<file path="src/rtl/nq_pkg.sv">
// Shared sequencer definitions: FSM states, fault codes and the nop opcode.
package nq_pkg;

    typedef enum logic [2:0] {
        StFetch,
        StExec,
        StMem,
        StCommit,
        StFault
    } seq_state_e;

    localparam logic [1:0] FaultNone    = 2'b00;
    localparam logic [1:0] FaultTimeout = 2'b01;
    localparam logic [1:0] FaultAlign   = 2'b10;
    localparam logic [1:0] FaultMulti   = 2'b11;

    localparam logic [15:0] NopInstr = 16'hF000;

    // Number of memory-operation bits raised by the decoder.
    function automatic logic [2:0] mem_op_count(logic [3:0] ops);
        return {2'b00, ops[0]} + {2'b00, ops[1]} + {2'b00, ops[2]} + {2'b00, ops[3]};
    endfunction

endpackage

</file>
<file path="src/rtl/mem_timeout.sv">
// Counts unacknowledged request cycles and flags the cycle in which the limit is reached.
module mem_timeout #(
    parameter int unsigned TIMEOUT = 255
) (
    input  logic clk,
    input  logic reset,
    input  logic clear,
    input  logic count,
    output logic expired
);

    localparam int unsigned W = (TIMEOUT < 2) ? 1 : $clog2(TIMEOUT + 1);

    logic [W-1:0] cnt_q;

    always_ff @(posedge clk) begin
        if (reset || clear) begin
            cnt_q <= '0;
        end else if (count) begin
            cnt_q <= cnt_q + 1'b1;
        end
    end

    // This cycle is the TIMEOUT-th unacknowledged one.
    assign expired = count && (cnt_q == W'(TIMEOUT - 1));

endmodule

</file>
<file path="src/rtl/cpu_sequencer.sv">
// Instruction sequencer: fetch, decode-check, optional data access, commit.
module cpu_sequencer
    import nq_pkg::*;
#(
    parameter int unsigned TIMEOUT  = 255,
    parameter logic [15:0] RESET_PC = 16'h0000
) (
    input  logic        clk,
    input  logic        reset,
    input  logic [15:0] pc,
    input  logic [15:0] data_addr,
    input  logic [15:0] data_wdata,
    input  logic [3:0]  dec_mem,
    input  logic        mem_ack,
    input  logic [15:0] mem_rdata,
    output logic        mem_req,
    output logic [15:0] mem_addr,
    output logic        mem_we,
    output logic        mem_word,
    output logic [15:0] mem_wdata,
    output logic [15:0] instr_q,
    output logic [15:0] mem_data_q,
    output logic        pc_inc,
    output logic        commit,
    output logic        fault,
    output logic [1:0]  fault_code
);

    seq_state_e state_q, state_d;
    logic       pc_valid_q;
    logic       instr_load, data_load, fault_set;
    logic [1:0] fault_code_d;
    logic       req_phase, tmo_clear, tmo_count, tmo_expired;
    logic       is_word, is_write, is_read;

    assign is_word  = dec_mem[2] | dec_mem[0];
    assign is_write = dec_mem[1] | dec_mem[0];
    assign is_read  = dec_mem[3] | dec_mem[2];

    // Reset drops the request in the same cycle so an in-flight access is abandoned.
    assign req_phase = ((state_q == StFetch) || (state_q == StMem)) && !reset;
    assign tmo_count = req_phase && !mem_ack;
    assign tmo_clear = (state_d != state_q) && ((state_d == StFetch) || (state_d == StMem));
    assign fault     = (state_q == StFault);

    mem_timeout #(
        .TIMEOUT(TIMEOUT)
    ) u_mem_timeout (
        .clk    (clk),
        .reset  (reset),
        .clear  (tmo_clear),
        .count  (tmo_count),
        .expired(tmo_expired)
    );

    always_comb begin
        state_d      = state_q;
        mem_req      = req_phase;
        mem_addr     = 16'h0000;
        mem_we       = 1'b0;
        mem_word     = 1'b0;
        mem_wdata    = 16'h0000;
        pc_inc       = 1'b0;
        commit       = 1'b0;
        instr_load   = 1'b0;
        data_load    = 1'b0;
        fault_set    = 1'b0;
        fault_code_d = fault_code;

        unique case (state_q)
            StFetch: begin
                mem_word = 1'b1;
                mem_addr = pc_valid_q ? pc : RESET_PC;
                if (mem_ack) begin
                    instr_load = 1'b1;
                    pc_inc     = 1'b1;
                    state_d    = StExec;
                end else if (tmo_expired) begin
                    fault_set    = 1'b1;
                    fault_code_d = FaultTimeout;
                    state_d      = StFault;
                end
            end
            StExec: begin
                if (mem_op_count(dec_mem) > 3'd1) begin
                    fault_set    = 1'b1;
                    fault_code_d = FaultMulti;
                    state_d      = StFault;
                end else if (is_word && data_addr[0]) begin
                    fault_set    = 1'b1;
                    fault_code_d = FaultAlign;
                    state_d      = StFault;
                end else if (dec_mem != 4'b0000) begin
                    state_d = StMem;
                end else begin
                    state_d = StCommit;
                end
            end
            StMem: begin
                mem_addr  = data_addr;
                mem_we    = is_write;
                mem_word  = is_word;
                mem_wdata = is_word ? data_wdata : {8'h00, data_wdata[7:0]};
                if (mem_ack) begin
                    data_load = is_read;
                    state_d   = StCommit;
                end else if (tmo_expired) begin
                    fault_set    = 1'b1;
                    fault_code_d = FaultTimeout;
                    state_d      = StFault;
                end
            end
            StCommit: begin
                commit  = 1'b1;
                state_d = StFetch;
            end
            StFault: begin
                state_d = StFault;
            end
            default: begin
                state_d = StFault;
            end
        endcase

        if (reset) begin
            pc_inc = 1'b0;
            commit = 1'b0;
        end
    end

    always_ff @(posedge clk) begin
        if (reset) begin
            state_q    <= StFetch;
            instr_q    <= NopInstr;
            mem_data_q <= 16'h0000;
            fault_code <= FaultNone;
            pc_valid_q <= 1'b0;
        end else begin
            state_q <= state_d;
            if (instr_load) begin
                instr_q <= mem_rdata;
            end
            if (data_load) begin
                mem_data_q <= is_word ? mem_rdata : {8'h00, mem_rdata[7:0]};
            end
            if (pc_inc) begin
                pc_valid_q <= 1'b1;
            end
            if (fault_set) begin
                fault_code <= fault_code_d;
            end
        end
    end

endmodule

</file>
<file path="config.mk">
export PLATFORM = asap7
export DESIGN_NAME = cpu_sequencer
export DESIGN_NICKNAME = d
export VERILOG_FILES = /design/src/rtl/nq_pkg.sv /design/src/rtl/mem_timeout.sv /design/src/rtl/cpu_sequencer.sv
export SDC_FILE = /design/constraint.sdc
export NUM_CORES = 1
export LEC_CHECK = 0
export BUFFER_PORTS_ARGS = -buffer_cell BUFx2_ASAP7_75t_R
export CORE_AREA = 1 1 8.6 12.5
export CORNER = WC
export DETAILED_ROUTE_END_ITERATION = 7
export DIE_AREA = 0 0 9.6 13.5
export PLACE_DENSITY = 0.88
export SLEW_MARGIN = 20
export SYNTH_ARGS = -nofsm -noshare
export SYNTH_HDL_FRONTEND = slang
export SYNTH_SLANG_ARGS = --single-unit
</file>
<file path="constraint.sdc">
# times in ps, capacitances in fF
create_clock -name clk -period 480 [get_ports clk]
set_input_delay 144 -clock clk [delete_from_list [all_inputs] [get_ports clk]]
set_output_delay 144 -clock clk [all_outputs]
set_load 1 [all_outputs]
</file>
; Yosys cells after proc, flatten, opt, wreduce, memory -nomap -nowiden
; Cells that the tools add are included.
; Widths: inputs -> output; s select.
[classes]
addsub = 4
eq_ne = 10
bitwise_logic = 3
n_mux = 31
n_reduce_logical = 16
order_cmp = 1
[ops]
columns = cell, n
row1 = $mux 16, 4
row2 = $pmux 16 s2, 1
row3 = $mux 3, 5
row4 = $mux 1, 13
row5 = $pmux 3 s4, 1
row6 = $eq 3x2->1 const B, 3
row7 = $add 8x1->8 const B, 1
row8 = $eq 8x8->1 const B, 1
row9 = $mux 2, 4
row10 = $logic_not 3->1, 2
row11 = $logic_and 1x1->1, 5
row12 = $reduce_and 5->1, 1
row13 = $pmux 1 s2, 2
row14 = $pmux 2 s2, 1
row15 = $reduce_bool 4->1, 1
row16 = $add 2x1->3, 1
row17 = $add 3x1->3, 1
row18 = $eq 3x1->1 const B, 1
row19 = $eq 3x3->1 const B, 1
row20 = $gt 3x1->1 const B, 1
row21 = $logic_or 1x1->1, 3
row22 = $ne 3x3->1, 1
row23 = $ne 3x3->1 const B, 1
row24 = $or 1x1->1, 3
row25 = other kinds (6), 7
[totals]
ff_bits = 46
inputBits = 71
out_inout_bits = 72
wordCells = 71

; Depth between registers and ports, before layout
; Gate-level depths: netlist (run 1).
[depth]
ltp_word = 12
mapped_depth = 8
depth_no_buf = 5

; Hierarchy
; Synthesis (run 1) repeated with hierarchy kept, for this count alone.
[hier_totals]
hier_cells = 314
hier_area_um2 = 38.170
[by_module_without_submodules]
columns = mod, n_inst, seq_area_each_um2, cells_per_inst, area_each_um2
row1 = cpu_sequencer, 1, 11.081, 278, 33.038
row2 = mem_timeout, 1, 2.333, 36, 5.132

; Worst setup path after synthesis (run 1)
; Ideal clock, no wire load.
[synth_timing]
path_kind = input to output
start = in dec_mem[0]
end = out mem_word
path_slack_ps = 21.0
required_ps = 336.0
n_path_buf = 2
cell_stages = 4
arrival_ps = 315.0
cell_sequence = BUFx2 > OA21x2 > BUFx2 > OR2x2
[synth_between]
elab_chain_len = 2
[synth_lines]
columns = element, line_no
row1 = from (decl), cpu_sequencer.sv:13  ; input logic [3:0] dec_mem,
row2 = $or 1x1->1, cpu_sequencer.sv:36  ; assign is_word = dec_mem[2] | dec_mem[0];
row3 = $pmux 1 s2, cpu_sequencer.sv:70  ; unique case (state_q)
row4 = to (decl), cpu_sequencer.sv:19  ; output logic mem_word,
; Every way passes these cells.

; Worst setup path in the final report (run 1)
[layout_timing]
start = reg state_q[0]
end = out mem_addr[14]
[layout_between]
elab_chain_len = 2
word_cells_on_any_way = 3
classes_between = 1 x eq/ne / 1 x mux / 1 x reduce/logical
[layout_lines]
columns = element, line_no
row1 = from (decl), cpu_sequencer.sv:29  ; seq_state_e state_q, state_d;
row2 = from (signal assigned), cpu_sequencer.sv:133  ; state_q <= StFetch;
row3 = from (signal assigned), cpu_sequencer.sv:139  ; state_q <= state_d;
row4 = $eq 3x2->1 or $logic_not 3->1 (tied branches), cpu_sequencer.sv:70
row5 = $pmux 16 s2 (*), cpu_sequencer.sv:70
row6 = to (decl), cpu_sequencer.sv:17  ; output logic [15:0] mem_addr,
; Mark *: on every way between the ends. The rest lies on a longest branch, timed or not.

==> flow_summary.toml, run 1 <==
[critical_path]
path_max_fanout = 16
worstSetupPathType = "flip-flop to primary output"
worstPathArrival_ps = 358
slowest_delay_ps = 98
critPathSlowestCell = "DFFHQNx1"
required_ps = 336
worst_setup_path_end_kind = "primary output"
r2r_slack_ps = 17
crit_buf_inv = 1
path_cells = "AND3x2 -> AND2x4 -> AO32x1 -> BUFx3"
crit_family = "simple AND/OR/NAND/NOR gates"
critPathLaunchType = "flip-flop"

[routing]
num_vias = 3261
antenna_left = 0
first_pass_iters = 3
avgViaCountPerCell = 6.30
postRouteWirelength_um = 954
wl_per_cell_um = 1.84
drc = 0
initialDrtViolationCount = 54

[pwr]
seqPwrFrac = 0.467
pwr-share-comb = 0.273
ir_drop_mv = 1.80
power.internal_mw = 0.152
p_leak_nw = 705
switchingPower_mw = 0.0551
p_sw_frac = 0.265
power_density_mw_per_mm2 = 4230
p_clk_frac = 0.260

[hold_path]
min_path_type = "flip-flop to flip-flop"

[timing]
rsz0062_at_grt = "true"
setup_viol = 29
tns_ps = -482
post-route-period-util = 1.05
finClkSkew_ps = 5.73
worst_pin_slew_ps = 176
slew_violations = 0
hold_violations = 0
relSlewSlack = 0.450
fin_ws_ps = -22.1
hold_ws_ps = 80.9
fmax_ghz = 1.99
fin_crit_ps = 502

[synth]
yosys.area_share.adder = 0.00351
synth_seq_cells = 46
synth_nets = 391
synthFlopType = "DFFHQNx1"
yosysMostFrequentCell = "BUFx2"
yosys.area.top_type = "DFFHQNx1"
syn_area_per_cell_um2 = 0.117
ys_warn_count = 1
synth_comb_area_leader = "compound AO/OA/AOI/OAI gates"
synth_xor_area_frac = 0.0129
async_flop_share = 0
synth.distinct_cells = 30
synth_simple_gate_area_share = 0.208
ys_top_cells_by_area = "DFFHQNx1 (36%), BUFx2 (9.8%), AO32x1 (7.8%)"
synth_cells = 320
syn_area_um2 = 37.4
synth_compound_area_frac = 0.245
netlist.area_leader.share = 0.359
ys_top_cells_by_count = "BUFx2 (50), DFFHQNx1 (46), INVx1 (44)"
ys_seq_area_frac = 0.359

[clock_tree]
path_clk_slew_ps = 40
clk_latency_ps = 83
clock_sinks = 46
numCtsBuffers = 5
clockBufferDepth = 2
root_buffer = "BUFx4"
cts_max_level = 2
postCtsHoldBufs = 0
cts_tree = "done"

[floorplanning]
io_pins = 143
placementRows = 42
chipWidth_um = 9.60
dieArea_um2 = 130
core-area_um2 = 85.7
die_h_um = 13.5
start_util = 0.436

[cells_and_area]
diodes = 0
drive_gt1_frac = 0.558
nets = 504
post-route-util = 0.574
instances_no_fill = 518
areaGrowthSynthToFinish_pct = 31.7

[outcome]
status = "finished, violations left"
violations = "negative setup slack"

[global_routing]
track_usage = 0.0905
grt_overflow_total = 0
grt_pass1_vias = 3331
grt_max_degree = 32
grt_pass1_wl_mm = 1.49

[placed_design]
gp_congestion = 0.565
port_buffers = 142
post-dp-hpwl_um = 756
dp_cells = 502

[run]
max_cap_viol_count = 0
-- metrics by stage --
| step | total power, mW | setup slack, ps | area (µm²) |
|---|---|---|---|
| after floorplan | 0.139 | 21.0 | 37.4 |
| after global placement | 0.152 | 22.0 | 46.7 |
| after detailed placement | 0.153 | 15.3 | 46.7 |
| after CTS | 0.207 | -23.0 | 49.0 |
| after global routing | 0.213 | -35.5 | 49.2 |
| final | 0.208 | -22.1 | 49.2 |
-- worst reg2reg max path, stage by stage, from the launching register on --
cell,delay [ps]
DFFHQNx1,99
AND3x2,44
BUFx6f,29
BUFx2,30
BUFx2,52
NAND2x1,100
OR2x2,63
AO21x1,27
-- sequential cells by signal, indices dropped and copies added, names as in the netlist --
signal	count
instr_q	16
state_q	3
pc_valid_q	1
mem_data_q	16
u_mem_timeout.cnt_q	8
fault_code	2
-- cell type report --
type	count	area (µm²)
Fill cell	464	36.5
Multi-Input combinational cell	173	17.8
Sequential cell	46	13.4
Timing Repair Buffer	163	12.6
Tap cell	84	2.45
Inverter	44	1.95
Clock buffer	8	0.904
-- cell families after synthesis --
logic type                 after synthesis
buffers and inverters                  102
AOI/OAI and AO/OA                       86
and+or+nand+nor                         82
DFF                                     46
xor gates and xnor gates                 3
adders and majority gates                1
-- per-layer routing --
layer | GRT usage | routed length (µm)
M2 | 0.157 | 289
M3 | 0.190 | 468
M4 | 0.0551 | 133
M5 | 0.0417 | 63
M6 | 0 | 0
M7 | 0 | 0
-- worst paths after layout --
path	from	end	depth (start not counted)
max	state_q[0]$_SDFF_PP0_	mem_addr[14]	4
min reg2reg	pc_valid_q$_SDFFE_PP0P_	pc_valid_q$_SDFFE_PP0P_	1
min	pc_valid_q$_SDFFE_PP0P_	pc_valid_q$_SDFFE_PP0P_	1
max reg2reg	state_q[2]$_SDFF_PP0_	instr_q[15]$_SDFFE_PP1P_	7
-- cell usage in the layout (no fill, tap or decap), types with 3 or more instances in the layout --
| master | count |
|---|---|
| BUFx2 | 129 |
| DFFHQNx1 | 46 |
| INVx1 | 43 |
| BUFx3 | 31 |
| AO21x1 | 29 |
| AO32x1 | 25 |
| AND2x2 | 23 |
| OA211x2 | 21 |
| AND3x1 | 16 |
| NAND2x1 | 8 |
| OA21x2 | 7 |
| OR4x1 | 7 |
| OR2x2 | 6 |
| OR3x1 | 5 |
| NOR2x1 | 5 |
| BUFx4 | 5 |
| BUFx6f | 4 |
| AND2x4 | 3 |
-- power by group through the flow --
stage          clock, mW  combinational (mW)  sequential, mW
2_1_floorplan          0              0.0382           0.101
3_3_place_gp           0              0.0512           0.101
3_5_place_dp           0              0.0521           0.101
4_1_cts           0.0538              0.0561          0.0972
5_1_grt           0.0564              0.0595          0.0973
6_report          0.0540              0.0567          0.0971
-- repair_timing --
action / 4_1_cts / 5_1_grt
pin swaps: 12 / 6
resized for setup: 49 / 1
setup buffers: 4 / 3
endpoints found under the setup margin: 37 / 37
endpoints found under the hold margin: 0 / 0
gates cloned: 1 / 0
No activity file was read; power rests on OpenSTA's default activity.
==> run 2, diff against run 1 <==
--- a/config.mk
+++ b/config.mk
@@ -12,4 +12,5 @@
 export DIE_AREA = 0 0 9.6 13.5
 export PLACE_DENSITY = 0.88
+export REMOVE_ABC_BUFFERS = 1
 export SLEW_MARGIN = 20
 export SYNTH_ARGS = -nofsm -noshare
==> constraint.sdc (replaced) <==
# times in ps, capacitances in fF
create_clock -name clk -period 480 [get_ports clk]
set_input_delay 48 -clock clk [delete_from_list [all_inputs] [get_ports clk]]
set_output_delay 48 -clock clk [all_outputs]
set_load 1 [all_outputs]
==> run 2 against run 1 <==
Against the previous run:
- the run now ends clean
- fmax up 11%
- die area stayed put
- register-to-register slack improved by 45 ps
- core utilization is 2.1 points lower
- via count fell by 1.6%
- first-iteration DRC count grew 26%
- final cell count fell by 2.5%
- clock skew is 0.54 ps lower
- critical path type unchanged
==> flow_summary.toml, run 2 (synthesis gave the netlist of run 1 again) <==
[hold_path]
min_path_type = "input port to flip-flop"

[timing]
relSlewSlack = 0.433
hold_violations = 0
tns_ps = 0
post-route-period-util = 0.938
finClkSkew_ps = 5.19
rsz0062_at_grt = "false"
slew_violations = 0
fin_crit_ps = 450
setup_viol = 0
fin_ws_ps = 29.7
fmax_ghz = 2.22
hold_ws_ps = 9.95
worst_pin_slew_ps = 181

[clock_tree]
clockBufferDepth = 2
path_clk_slew_ps = 42
numCtsBuffers = 5
cts_max_level = 2
root_buffer = "BUFx4"
clk_latency_ps = 84
postCtsHoldBufs = 0
cts_tree = "done"
clock_sinks = 46

[cells_and_area]
layout_common_cells = "BUFx2 (150), DFFHQNx1 (46), INVx1 (44)"
instances_no_fill = 505
largestRegisters = "instr_q x16, mem_data_q x16, u_mem_timeout.cnt_q x8"
post-route-util = 0.552
layout_commonest_cell = "BUFx2"
nets = 491
drive_gt1_frac = 0.539
diodes = 0
fin_area_um2 = 47.4
areaGrowthSynthToFinish_pct = 26.8

[placed_design]
placed_area_um2 = 46.1
place_ws_ps = 68.3
post-dp-hpwl_um = 704
port_buffers = 142
gp_congestion = 0.545
dp_cells = 494

[floorplanning]
placementRows = 42
chipWidth_um = 9.60
core-area_um2 = 85.7
die_h_um = 13.5
dieArea_um2 = 130
io_pins = 143
start_util = 0.436

[routing]
initialDrtViolationCount = 68
drc = 0
first_pass_iters = 4
avgViaCountPerCell = 6.35
num_vias = 3209
antenna_left = 0
postRouteWirelength_um = 902
wl_per_cell_um = 1.79

[pwr]
power_density_mw_per_mm2 = 4280
p_leak_nw = 643
totalPowerFinal_mw = 0.203
ir_drop_mv = 1.64

[critical_path]
path_cells = "AND3x2 -> AND2x2 -> AO32x1 -> BUFx2"
required_ps = 432
worst_setup_path_end_kind = "primary output"
worstPathArrival_ps = 402
critPathLaunchType = "flip-flop"
worstSetupPathType = "flip-flop to primary output"
slowest_delay_ps = 96
critPathSlowestCell = "DFFHQNx1"
path_max_fanout = 16

[global_routing]
grt_overflow_total = 0
grt_pass1_wl_mm = 1.41
grt_max_degree = 34
track_usage = 0.0855
grt_pass1_vias = 3226

[run]
max_cap_viol_count = 0

[outcome]
status = "finished, final reports clean"
-- run 2: timing repair --
| action | 4_1_cts | 5_1_grt |
|---|---|---|
| cloned | 1 | 0 |
| setup buffers | 2 | 0 |
| pin swaps | 0 | 0 |
| setup endpoints to repair | 25 | 9 |
| gates resized for setup | 1 | 1 |
-- run 2: layout make-up --
type                            instances  area [µm²]
Tap cell                               84        2.45
Inverter                               44        1.92
Clock buffer                            6       0.714
Fill cell                             454        38.4
Multi-Input combinational cell        173        17.7
Sequential cell                        46        13.4
Timing Repair Buffer                  150        10.9
Clock inverter                          2       0.190
-- run 2: worst max-delay path: cells and delay by family, from the launching register on --
kind | cells | cell delay [ps]
and+or+nand+nor | 2 | 137
DFF | 1 | 96
AOI/OAI and AO/OA | 1 | 53
buffers and inverters | 1 | 31
-- run 2: per-layer routing --
layer  track usage  routed length [µm]
M2           0.145                 266
M7               0                   0
M6               0                   0
M5          0.0443                  69
M3           0.176                 430
M4          0.0545                 136
-- run 2: worst paths after layout --
| check | depth (start not counted) | to | slack (ps) | startpoint |
|---|---|---|---|---|
| max reg2reg | 6 | u_mem_timeout.cnt_q[7]$_SDFFE_PP0P_ | 62 | state_q[2]$_SDFF_PP0_ |
| min | 2 | instr_q[10]$_SDFFE_PP0P_ | 10 | mem_rdata[10] |
| max | 4 | mem_addr[8] | 30 | state_q[0]$_SDFF_PP0_ |
| min reg2reg | 1 | pc_valid_q$_SDFFE_PP0P_ | 82 | pc_valid_q$_SDFFE_PP0P_ |
-- run 2: power by group --
group | switching (mW) | leakage, nW | internal [mW]
Clock | 0.0305 | 15.7 | 0.0236
Sequential | 0.00173 | 124 | 0.0951
Combinational | 0.0240 | 503 | 0.0270
==> run 3, diff against run 2 <==
==> constraint.sdc (replaced) <==
# times in ps, capacitances in fF
create_clock -name clk -period 480 [get_ports clk]
set_input_delay 24 -clock clk [delete_from_list [all_inputs] [get_ports clk]]
set_output_delay 24 -clock clk [all_outputs]
set_load 1 [all_outputs]
==> run 3 against run 2 <==
Against the previous run:
- flip-flop and latch count stayed put
- power down 2.5%
- worst hold slack got worse by 0.35 ps
- critical path depth grew 1
- core utilization grew 1.1 points
- die area unchanged
- combinational power is 3% higher
- clock power down 12%
- via count rose by 2.6%
- non-clock buffer count grew 17
- global-route usage is 0.054 points lower
- critical path type unchanged
- largest cell class unchanged
==> flow_summary.toml, run 3 (synthesis gave the netlist of run 1 again) <==
[timing]
worst_pin_slew_ps = 184
relSlewSlack = 0.425
finClkSkew_ps = 5.33
hold_violations = 0
slew_violations = 0
fmax_ghz = 2.16
post-route-period-util = 0.964
hold_ws_ps = 9.60
tns_ps = 0
fin_crit_ps = 463
rsz0062_at_grt = "false"
setup_viol = 0

[critical_path]
required_ps = 456
worst_setup_path_end_kind = "primary output"
path_max_fanout = 17
slowest_delay_ps = 100
critical_path.most_common_cell = "AND2x2"
worstPathArrival_ps = 439
critPathLaunchType = "flip-flop"
path_cells = "AND2x4 -> AND2x2 -> OA21x2 -> AND2x2 -> BUFx2"
worstSetupPathType = "flip-flop to primary output"
critPathSlowestCell = "DFFHQNx2"

[global_routing]
grt_pass1_vias = 3351
grt_pass1_wl_mm = 1.44
grt_max_degree = 34
track_usage = 0.0849
grt_overflow_total = 0

[floorplanning]
chipWidth_um = 9.60
core-area_um2 = 85.7
placementRows = 42
start_util = 0.436
io_pins = 143
die_h_um = 13.5
dieArea_um2 = 130

[pwr]
power.internal_mw = 0.141
seqPwrFrac = 0.492
ir_drop_mv = 1.76
power_density_mw_per_mm2 = 4090
switchingPower_mw = 0.0561
p_sw_frac = 0.284
p_leak_nw = 651
pwr-share-comb = 0.268
p_clk_frac = 0.240

[routing]
postRouteWirelength_um = 893
antenna_left = 0
wl_per_cell_um = 1.71
initialDrtViolationCount = 37
num_vias = 3294
avgViaCountPerCell = 6.32
drc = 0
first_pass_iters = 3

[cells_and_area]
diodes = 0
layout_common_cells = "BUFx2 (167), DFFHQNx1 (45), INVx1 (44)"
drive_gt1_frac = 0.556
areaGrowthSynthToFinish_pct = 29.3
ff_latch_area_um2 = 13.4
layout_commonest_cell = "BUFx2"
fillers = 458
multi_input_area_um2 = 17.6
nets = 507
instances_no_fill = 521
largestRegisters = "instr_q x16, mem_data_q x16, u_mem_timeout.cnt_q x8"

[clock_tree]
clockBufferDepth = 2
clk_latency_ps = 83
numCtsBuffers = 5
path_clk_slew_ps = 40
root_buffer = "BUFx4"
cts_max_level = 2
clock_sinks = 46
cts_tree = "done"

[outcome]
status = "finished, final reports clean"

[placed_design]
port_buffers = 142
dp_cells = 493
post-dp-hpwl_um = 705
gp_congestion = 0.551

[hold_path]
min_path_type = "input port to flip-flop"

[run]
max_cap_viol_count = 0
==> run 3: cell types whose count changed in the layout (fill, tap and decap cells not counted), sizes merged <==
cell	before	now
BUF	156	172
INV	46	47
OA21	7	6
==> run 3: final timing paths <==
path                                 from                                   to  slack (ps)  cells past startpoint
hold reg to reg   pc_valid_q$_SDFFE_PP0P_              pc_valid_q$_SDFFE_PP0P_          80                      1
hold / removal                      reset              pc_valid_q$_SDFFE_PP0P_          10                      3
setup / recovery    state_q[2]$_SDFF_PP0_                        mem_wdata[11]          17                      5
setup reg to reg    state_q[2]$_SDFF_PP0_  u_mem_timeout.cnt_q[6]$_SDFFE_PP0P_          64                      6
==> run 3: critical path: cells and delay by family, from the launching register on <==
kind | cells | cell delay (ps)
buf+inv | 1 | 28
flops | 1 | 100
simple gates | 3 | 150
compound gates | 1 | 74
==> run 3: cell type report <==
class                           count  area share
Inverter                           44      0.0399
Clock inverter                      3     0.00513
Tap cell                           84      0.0507
Multi-Input combinational cell    172       0.364
Timing Repair Buffer              167       0.252
Sequential cell                    46       0.278
Clock buffer                        5      0.0106
==> run 3: power groups by stage <==
stage               logic, mW  registers (mW)  clock network (mW)
floorplan              0.0282           0.101                   0
global placement       0.0496           0.101                   0
detailed placement     0.0503           0.101                   0
CTS                    0.0531          0.0971              0.0477
global route           0.0559          0.0973              0.0504
finish                 0.0529          0.0971              0.0474
==> run 3: routing by layer <==
metal / track usage / vias up / wire, µm
M4: 0.0525 / 73 / 132
M2: 0.150 / 1677 / 270
M5: 0.0384 / 0 / 61
M6: 0 / 0 / 0
M3: 0.175 / 246 / 429
M1: - / 1298 / -
M7: 0 / - / 0
==> run 3: repair_timing <==
item / 4_1_cts / 5_1_grt
setup endpoints to repair: 25 / 0
hold buffers: 16 / 1
setup buffers: 3 / 0
endpoints found under the hold margin: 33 / 1
gates resized for setup: 1 / 0
==> run 3: stage by stage <==
stage	worst slack, ps	total power, mW	cell area, µm²	util
detailed placement	57.0	0.152	46.1	0.537
finish	17.2	0.197	48.3	0.563
floorplan	20.0	0.129	32.9	-
global route	2.08	0.204	48.3	0.563
CTS	16.1	0.198	48.2	0.562
global placement	64.3	0.151	46.1	0.537
